$ cat config.mk
export PLATFORM = ihp-sg13g2
export DESIGN_NAME = cp0_ctrl
export DESIGN_NICKNAME = d
export VERILOG_FILES = /design/src/rtl/cp0_ctrl_pkg.sv /design/src/rtl/cp0_ctrl.sv
export SDC_FILE = /design/constraint.sdc
export NUM_CORES = 1
export LEC_CHECK = 0
export BUFFER_PORTS_ARGS = -buffer_cell sg13g2_buf_2
export CORE_UTILIZATION = 50
export DETAILED_ROUTE_END_ITERATION = 8
export PLACE_DENSITY = 0.83
export SLEW_MARGIN = 15
export SYNTH_ARGS = -nofsm -noshare
export SYNTH_HDL_FRONTEND = slang
export SYNTH_SLANG_ARGS = --single-unit
$ cat constraint.sdc
create_clock -name clk -period 1.7 [get_ports clk]
set_clock_uncertainty 0.2 [all_clocks]
set_input_delay 0.085 -clock clk [delete_from_list [all_inputs] [get_ports clk]]
set_output_delay 0.085 -clock clk [all_outputs]
set_load 0.01 [all_outputs]
$ cat src/rtl/cp0_ctrl_pkg.sv
// Shared CP0 constants: exception codes, register numbers, field positions
// and the handler entry point.
package cp0_ctrl_pkg;

  localparam logic [4:0] EXC_INT  = 5'd0;
  localparam logic [4:0] EXC_ADEL = 5'd4;
  localparam logic [4:0] EXC_ADES = 5'd5;
  localparam logic [4:0] EXC_RI   = 5'd10;
  localparam logic [4:0] EXC_OV   = 5'd12;

  localparam logic [4:0] CP0_SR    = 5'd12;
  localparam logic [4:0] CP0_CAUSE = 5'd13;
  localparam logic [4:0] CP0_EPC   = 5'd14;
  localparam logic [4:0] CP0_PRID  = 5'd15;

  localparam logic [31:0] HANDLER_ADDR = 32'h0000_4180;
  localparam logic [31:0] PRID_VALUE   = 32'h0040_0001;

  localparam int unsigned SR_IE_BIT     = 0;
  localparam int unsigned SR_EXL_BIT    = 1;
  localparam int unsigned SR_IM_LO      = 10;
  localparam int unsigned SR_IM_HI      = 15;
  localparam int unsigned CAUSE_EXC_LO  = 2;
  localparam int unsigned CAUSE_EXC_HI  = 6;
  localparam int unsigned CAUSE_IP_LO   = 10;
  localparam int unsigned CAUSE_IP_HI   = 15;
  localparam int unsigned CAUSE_BD_BIT  = 31;

  typedef enum logic {
    ST_NORMAL  = 1'b0,
    ST_HANDLER = 1'b1
  } cp0_state_e;

  // Restart address: a delay-slot instruction resumes at its branch.
  function automatic logic [31:0] epc_from_pc(input logic [31:0] pc, input logic bd);
    logic [31:0] target;
    target = bd ? (pc - 32'd4) : pc;
    return {target[31:2], 2'b00};
  endfunction

endpackage

$ cat src/rtl/cp0_ctrl.sv
// Coprocessor-0 exception/interrupt controller: SR, Cause, EPC, PRId and
// the NORMAL/HANDLER state machine that drives the pipeline flush request.
module cp0_ctrl
  import cp0_ctrl_pkg::*;
(
  input  logic        clk,
  input  logic        reset,
  input  logic [31:0] M_PC,
  input  logic        M_BD,
  input  logic [4:0]  M_ExcCode,
  input  logic [5:0]  HWInt,
  input  logic        M_CP0_WE,
  input  logic [4:0]  M_CP0_Addr,
  input  logic [31:0] M_CP0_WD,
  input  logic        M_Eret,
  output logic        Req,
  output logic [31:0] CP0_RD,
  output logic [31:0] EPC_O,
  output logic [31:0] Handler_PC
);

  cp0_state_e  state, state_next;
  logic [5:0]  im;
  logic        ie;
  logic        bd;
  logic [5:0]  ip;
  logic [4:0]  exc_code;
  logic [31:0] epc;

  logic        exl;
  logic        int_req;
  logic        exc_req;
  logic        wr_en;
  logic [31:0] sr_value;
  logic [31:0] cause_value;

  assign exl     = (state == ST_HANDLER);
  assign int_req = (|(HWInt & im)) & ie & ~exl;
  assign exc_req = (M_ExcCode != EXC_INT) & ~exl;
  assign Req     = int_req | exc_req;
  assign wr_en   = M_CP0_WE & ~Req;

  assign sr_value    = {16'b0, im, 8'b0, exl, ie};
  assign cause_value = {bd, 15'b0, ip, 3'b0, exc_code, 2'b0};

  assign EPC_O      = epc;
  assign Handler_PC = HANDLER_ADDR;

  always_ff @(posedge clk) begin
    if (reset) state <= ST_NORMAL;
    else       state <= state_next;
  end

  // EXL is the state itself; eret wins over a same-cycle mtc0 to SR.
  always_comb begin
    state_next = state;
    if (Req) begin
      state_next = ST_HANDLER;
    end else begin
      if (wr_en && (M_CP0_Addr == CP0_SR))
        state_next = M_CP0_WD[SR_EXL_BIT] ? ST_HANDLER : ST_NORMAL;
      if (M_Eret)
        state_next = ST_NORMAL;
    end
  end

  always_ff @(posedge clk) begin
    if (reset) begin
      im       <= '0;
      ie       <= 1'b0;
      bd       <= 1'b0;
      ip       <= '0;
      exc_code <= '0;
      epc      <= '0;
    end else begin
      ip <= HWInt;
      if (Req) begin
        bd       <= M_BD;
        exc_code <= int_req ? EXC_INT : M_ExcCode;
        epc      <= epc_from_pc(M_PC, M_BD);
      end else if (wr_en) begin
        case (M_CP0_Addr)
          CP0_SR: begin
            im <= M_CP0_WD[SR_IM_HI:SR_IM_LO];
            ie <= M_CP0_WD[SR_IE_BIT];
          end
          CP0_EPC: epc <= {M_CP0_WD[31:2], 2'b00};
          default: ;
        endcase
      end
    end
  end

  always_comb begin
    CP0_RD = '0;
    case (M_CP0_Addr)
      CP0_SR:    CP0_RD = sr_value;
      CP0_CAUSE: CP0_RD = cause_value;
      CP0_EPC:   CP0_RD = epc;
      CP0_PRID:  CP0_RD = PRID_VALUE;
      default:   CP0_RD = '0;
    endcase
  end

endmodule

### Word level (Yosys, flattened, before mapping)

Cells that the tools add are included.

| word-level totals | value |
|---|---|
| flip-flop bits (word level) | 50 |
| bits of input ports | 85 |
| output and inout port bits | 97 |
| word-level logic and storage cells | 38 |

| cells by class | value |
|---|---|
| add/subtract/negate cells | 1 |
| equal/unequal tests | 4 |
| mux-type cells | 10 |
| bitwise operators | 8 |
| reduce and logical (&&, ||, !) cells | 8 |

Operators by type and width:

| operator | count |
|---|---|
| $mux 32 | 4 |
| $pmux 32 s4 | 1 |
| $sub 32x3->32 const B | 1 |
| $eq 5x4->1 const B | 4 |
| $and 6x6->6 | 1 |
| $reduce_or 6->1 | 1 |
| $mux 5 | 1 |
| $reduce_bool 5->1 | 1 |
| $and 1x1->1 | 4 |
| $mux 1 | 4 |
| $reduce_bool 2->1 | 2 |
| $reduce_and 3->1 | 1 |
| $reduce_bool 3->1 | 1 |
| $not 1->1 | 2 |
| $reduce_and 2->1 | 1 |
| $logic_and 1x1->1 | 1 |
| $or 1x1->1 | 1 |

### Logic depth before layout (Yosys ltp)

Gate-level depths: netlist of the first run.

| depth | value |
|---|---|
| depth in word-level cells | 11 |
| depth in mapped cells | 9 |
| depth with buffers taken out | 6 |

### Least setup slack after synthesis of the first run

OpenSTA, ideal clock, no wires.

| timing | value |
|---|---|
| path kind | input to register |
| start | input port M_CP0_Addr[4] |
| end | register epc[22] (netlist: EPC_O[22]) |
| setup time | 0.130 ns |
| arrival time | 1.010 ns |
| required time | 1.370 ns |
| path slack | 0.360 ns |
| stages | 7 |
| buffers on the path | 2 |
| path through | nand3b_1 -> buf_4 -> nor4_2 -> buf_8 -> mux2_1 -> o21ai_1 -> a21oi_1 |

| between the ends | value |
|---|---|
| cells in the longest elaborated chain, start to end | 3 |

RTL lines:

| item | line | source |
|---|---|---|
| from (decl) | cp0_ctrl.sv:13 | `input logic [4:0] M_CP0_Addr,` |
| $eq 5x4->1 | cp0_ctrl.sv:82 | `case (M_CP0_Addr)` |
| $reduce_bool 2->1 (no source line) | - |  |
| $reduce_and 2->1 (no source line) | - |  |
| to (signal assigned) | cp0_ctrl.sv:80 | `epc <= epc_from_pc(M_PC, M_BD);` |
| to (signal assigned) | cp0_ctrl.sv:87 | `CP0_EPC: epc <= {M_CP0_WD[31:2], 2'b00};` |
| to (decl) | cp0_ctrl.sv:28 | `logic [31:0] epc;` |

Every way passes these cells.
A chain may end at the register's enable or synchronous reset.

### Worst setup path after layout of the first run

| timing | value |
|---|---|
| start | input port M_PC[5] |
| end | register epc[13] (netlist: EPC_O[13]) |

| between the ends | value |
|---|---|
| cells in the longest elaborated chain, start to end | 3 |

RTL lines:

| item | line | source |
|---|---|---|
| from (decl) | cp0_ctrl.sv:8 | `input logic [31:0] M_PC,` |
| $sub 32x3->32 | cp0_ctrl_pkg.sv:37 | `target = bd ? (pc - 32'd4) : pc;` |
| $mux 32 | cp0_ctrl_pkg.sv:37 |  |
| $mux 32 | cp0_ctrl.sv:77 | `if (Req) begin` |

Every way passes these cells.

==> results of run 1 <==
layout by cell type (no fill, tap or decap), drive strengths merged:
master       count
buf            204
dlygate4sd3     77
tiehi           53
dfrbpq          50
nor2            47
mux2            35
a21oi           34
tielo           31
nor3            30
and2            21
nand2           20
a22oi           18
o21ai           18
inv             18
nor4            14
nand3           13
nand2b          13
nor2b           10
xnor2            7
nand4            6
or4              6
xor2             6
and3             5
a221oi           4
or2              3
nand3b           2
or3              2
state kept, by name, summed over array words and instances (netlist names):
register	flops
EPC_O	30
im	6
ip	6
exc_code	5
bd	1
exl	1
ie	1
what timing repair did:
action                                 4_1_cts  5_1_grt
endpoints found under the hold margin       50        0
hold buffers                                77        0
setup endpoints to repair                    0       27
resized for setup                            0        4
setup buffers                                0        5
worst paths after layout:
path	start	endpoint	slack, ns	depth (start not counted)
worst max register to register	im[3]	im[2]	0.20	7
worst min-delay path	exc_code[2]	exc_code[2]	0.10	2
worst max-delay path	M_PC[5]	EPC_O[13]	0.03	9
worst min register to register	exc_code[2]	exc_code[2]	0.10	2
final cells by class:
class	instances	area, um^2	area share
sequential	50	2449	0.2533
inverter	12	72.58	0.007506
multi-input combinational	314	3393	0.3509
tie	84	609.6	0.06305
clock buffer	9	130.6	0.01351
timing repair buffer	272	2981	0.3083
clock inverter	6	32.66	0.003378
worst register-to-register path, delay by kind of cell, from the launching register on:
kind                   cells  stage delay (ns)
AOI/OAI and AO/OA          3             0.43
buffers and inverters      2             0.32
DFF                        1             0.20
and+or+nand+nor            2             0.20
routing by layer:
layer   vias to the layer above  routed length [um]  track usage
Metal2                     1894               10690       0.3243
Metal1                     2066                   -            -
Metal4                        0                1233     0.009829
Metal3                      181                7968       0.1674
Metal5                        -                   0            0
power groups by stage:
stage | Combinational [mW] | Sequential (mW) | Clock [mW]
global route | 0.600 | 1.73 | 0.542
global placement | 0.406 | 1.74 | 0
floorplan | 0.236 | 1.74 | 0
detailed placement | 0.417 | 1.74 | 0
finish | 0.554 | 1.72 | 0.488
CTS | 0.532 | 1.72 | 0.498
through the flow:
step           setup TNS (ns)  hold slack, ns
2_1_floorplan               0        -0.02487
3_3_place_gp                0         0.04527
3_5_place_dp                0         0.04761
4_1_cts                     0         0.07662
5_1_grt             -0.002797          0.1065
6_report                    0          0.1011
kinds of logic (layout without fill, tap and decap cells):
group / count (synthesis) / in the layout / share of synthesized area
buffers and inverters: 75 / 299 / 0.09412
other: 2 / 84 / 0.002254
multiplexers: 35 / 35 / 0.09863
flip-flops: 50 / 50 / 0.3804
AO/OA/AOI/OAI: 74 / 74 / 0.1126
XOR/XNOR: 13 / 13 / 0.02931
AND/OR/NAND/NOR: 192 / 192 / 0.2826
==> impl_metrics.yaml, run 1 <==
clock_tree:
  cts_inserted_buffers: 9
  h-tree-depth: 3
  clockBufferDepth: 2
  path_clk_slew_ns: 0.05
  clock_latency_ns: 0.23
  root_buffer: "buf_4"
  cts_tree: "built"
  cts_sinks: 50
yosys:
  ys_warn_count: 1
  ys_seq_elements: 50
  netlist_instances: 441
  synthTopCellsByCount: "51 x buf_1, 50 x dfrbpq_1, 47 x nor2_1"
  synth_top_area_cell: "dfrbpq_1"
  synth_top_area_frac: 0.3804
  netlist_area_um2: 6439
  synth_area_leaders: "dfrbpq_1 38%, mux2_1 9.9%, buf_1 5.7%, nor2_1 5.3%, a21oi_1 4.8%"
  yosysMostFrequentCell: "buf_1"
  syn_area_per_cell_um2: 14.60
  synth-main-ff-cell: "dfrbpq_1"
  synth_cell_types: 33
  ys_seq_area_frac: 0.3804
critical_path:
  crit_path_frequent_cell: "buf_1"
  worstSetupEndpointType: "register"
  required_ns: 1.61
  cp_num_buf_inv: 4
  max_stage_delay_ns: 0.38
  crit_fanout: 7
  start_kind: "input port"
  path_cells: "dlygate4sd3_1 -> buf_2 -> or4_1 -> nor3_2 -> buf_1 -> buf_1 -> nand2_1 -> a221oi_1 -> nor3_1"
  path_class: "input port to register"
  crit_slowest_cell: "dlygate4sd3_1"
  cp_top_family: "buffers and inverters"
  critPathArrivalTime_ns: 1.58
timing:
  period_needed_ns: 1.668
  hold_viol: 0
  tightest_slew_ns: 0.2652
  drv_fanout: 0
  fmax_mhz: 599.5
  fin_ws_ns: 0.03185
  drv_slew: 0
  setup_viol: 0
  post-route-period-util: 0.9813
  maxSlewHeadroom: 0.8942
detailed_routing:
  viasPerCell: 5.544
  firstDrtPassIters: 4
  ant_nets: 0
  totalWireLength_mm: 19.89
  drcViolationCount: 0
  drt-initial-drc-count: 358
  wl_per_cell_um: 26.63
  num_vias: 4141
final_layout:
  fin_cells: 747
  fillers: 506
  final_util: 0.7820
  post-route-cell-area_um2: 9669
  drive_above_1_share: 0.2396
  area_growth_pct: 50.16
  fin_nets: 828
  n_antenna_cell: 0
power_and_ir_drop:
  clockPowerShare: 0.177
  swShare: 0.2127
  combinationalPowerShare: 0.201
  netSwitchingPower_mw: 0.5875
  powerDensity_nw_per_um2: 285.7
  power_leakage_nw: 248.2
  p_total_mw: 2.762
  power_frac_seq: 0.623
  ir_drop_v: 0.004087
  p_int_mw: 2.174
run_status:
  outcome: "complete, no violations"
placed_design:
  post-place-ws_ns: 0.08838
  port_buffers: 145
  gp_congestion: 0.5795
  dpl_cell_area_um2: 8187
  post-place-cells: 650
  dp_hpwl_mm: 14.37
global_route:
  grt_max_degree: 9
  grt_pass1_wl_mm: 29.54
  grt_pass1_vias: 4149
  grt_usage: 0.1205
  overflow: 0
  antenna_found_initial: 0
floorplanning:
  fp.dieArea_um2: 22050
  core-area_um2: 12370
  boundaryPins: 182
  rows: 29
  die_w_um: 148.5
  tap_cells: 0
  initial_utilization: 0.5208
  die_h_um: 148.5
flow_run:
  cap_viol_max_count: 0
min_path:
  hold_path_class: "register to register"
Power figures use the tool's default switching activity.
==> inputs of run 2 (changes only) <==
==> constraint.sdc (replaced) <==
create_clock -name clk -period 1.7 [get_ports clk]
set_clock_uncertainty 0.2 [all_clocks]
set_input_delay 0.17 -clock clk [delete_from_list [all_inputs] [get_ports clk]]
set_output_delay 0.17 -clock clk [all_outputs]
set_load 0.01 [all_outputs]
==> run 2 against run 1 <==
- sequential share of layout area grew 1.9 points
- sequential power is essentially flat
- highest routed layer unchanged
- cell count shrank 6.2%
- flip-flop and latch count is the same
- die area is the same
- fmax grew 2.9%
- register-to-register slack lost 0.06 ns
- critical path type is now register to output port
- clock power shrank 3%
- largest cell class unchanged
- wire length shrank 10%
==> impl_metrics.yaml, run 2 (synthesis results as in run 1) <==
timing:
  tightest_slew_ns: 0.2817
  drv_fanout: 0
  hold_viol: 0
  period_needed_ns: 1.621
  maxSlewHeadroom: 0.8877
  drv_slew: 0
  fmax_mhz: 616.8
  post-route-period-util: 0.9537
  setup_viol: 0
critical_path:
  worst_r2r_path_depth: 8
  start_kind: "register"
  crit_fanout: 7
  crit_start: "im[5]"
  path_class: "register to output port"
  r2r_start: "im[5]"
  critPathArrivalTime_ns: 1.25
  worstSetupEndpointType: "output port"
  required_ns: 1.33
floorplanning:
  tap_cells: 0
  fp.dieArea_um2: 22050
  die_w_um: 148.5
  boundaryPins: 182
  initial_utilization: 0.5208
  rows: 29
  core-area_um2: 12370
  die_h_um: 148.5
final_layout:
  drive_above_1_share: 0.2596
  fillers: 580
  largest_register_ffs: 30
  n_antenna_cell: 0
  fin_cells: 701
  post-route-cell-area_um2: 8985
  area_growth_pct: 39.53
  fin_nets: 782
  layout_common_cells: "153 x buf_2, 53 x tiehi, 50 x dfrbpq_1"
  layout_commonest_cell: "buf_2"
placed_design:
  dpl_cell_area_um2: 8145
  post-place-cells: 645
  gp_congestion: 0.5828
  dp_hpwl_mm: 14.27
  port_buffers: 145
global_route:
  antenna_found_initial: 0
  grt_pass1_vias: 3966
  overflow: 0
  grt_usage: 0.1088
  grt_max_degree: 9
  grt_pass1_wl_mm: 26.91
clock_tree:
  cts_tree: "built"
  root_buffer: "buf_4"
  clock_latency_ns: 0.23
  cts_sinks: 50
  h-tree-depth: 3
  path_clk_slew_ns: 0.05
  clockBufferDepth: 2
  cts_inserted_buffers: 9
detailed_routing:
  num_vias: 3846
  ant_nets: 0
  firstDrtPassIters: 4
  drcViolationCount: 0
  wl_per_cell_um: 25.53
  viasPerCell: 5.486
  drt-initial-drc-count: 274
  totalWireLength_mm: 17.90
power_and_ir_drop:
  ir_drop_v: 0.005001
  power_leakage_nw: 268.7
  powerDensity_nw_per_um2: 297.9
min_path:
  hp-start: "M_PC[28]"
  hold_path_class: "input port to register"
  worst_hold_path.num_cells: 3
flow_run:
  cap_viol_max_count: 0
run_status:
  outcome: "complete, no violations"
[run 2: changes by cell type in the layout (fill, tap and decap cells not counted), sizes merged]
| cell | change |
|---|---|
| buf | -7 |
| dlygate4sd3 | -39 |
[run 2: final cells by class]
type                       count  area (um^2)  share of cell area
tie                           84        609.6             0.06785
inverter                      12        72.58            0.008078
clock inverter                 6        32.66            0.003635
timing repair buffer         226         2302              0.2563
clock buffer                   9        130.6             0.01454
sequential                    50         2449              0.2726
multi-input combinational    314         3387              0.3770
[run 2: final timing paths]
check,to,slack [ns]
max,Req,0.08
min,EPC_O[28],0.02
max reg2reg,im[1],0.14
min reg2reg,exc_code[2],0.11
[run 2: layer usage]
| layer | global-route usage | routed length [um] | part of all wire |
|---|---|---|---|
| Metal2 | 0.2827 | 9419 | 0.53 |
| Metal4 | 0.005228 | 788 | 0.044 |
| Metal3 | 0.1618 | 7689 | 0.43 |
| Metal5 | 0 | 0 | 0 |
[run 2: metrics by stage]
stage / hold slack (ns) / TNS, ns / total power, mW / setup WS, ns / util
finish: 0.01692 / 0 / 2.676 / 0.07863 / 0.7266
detailed placement: 0.09385 / 0 / 2.156 / 0.06795 / 0.6587
global route: 0.007656 / -0.005560 / 2.790 / -0.005560 / 0.7266
floorplan: 0.06013 / 0 / 1.974 / 0.2753 / -
CTS: 0.001246 / 0 / 2.675 / 0.05041 / 0.7221
global placement: 0.08853 / 0 / 2.142 / 0.08069 / 0.6587
[run 2: repair_timing]
action / CTS / global route
setup buffers: 0 / 3
hold buffers: 38 / 0
gates resized for setup: 0 / 3
endpoints found under the hold margin: 33 / 0
endpoints found under the setup margin: 0 / 17
[run 2: report_power, final]
group	total (mW)	switching, mW	internal (mW)
clock network	0.473	0.267	0.206
logic	0.485	0.243	0.242
registers	1.72	0.0408	1.68
[run 2: critical path, stage by stage (launching register included)]
cell,delay [ns]
dfrbpq_1,0.22
a22oi_1,0.10
nand3_1,0.18
a21oi_2,0.12
inv_2,0.04
buf_2,0.11
buf_1,0.14
buf_2,0.12
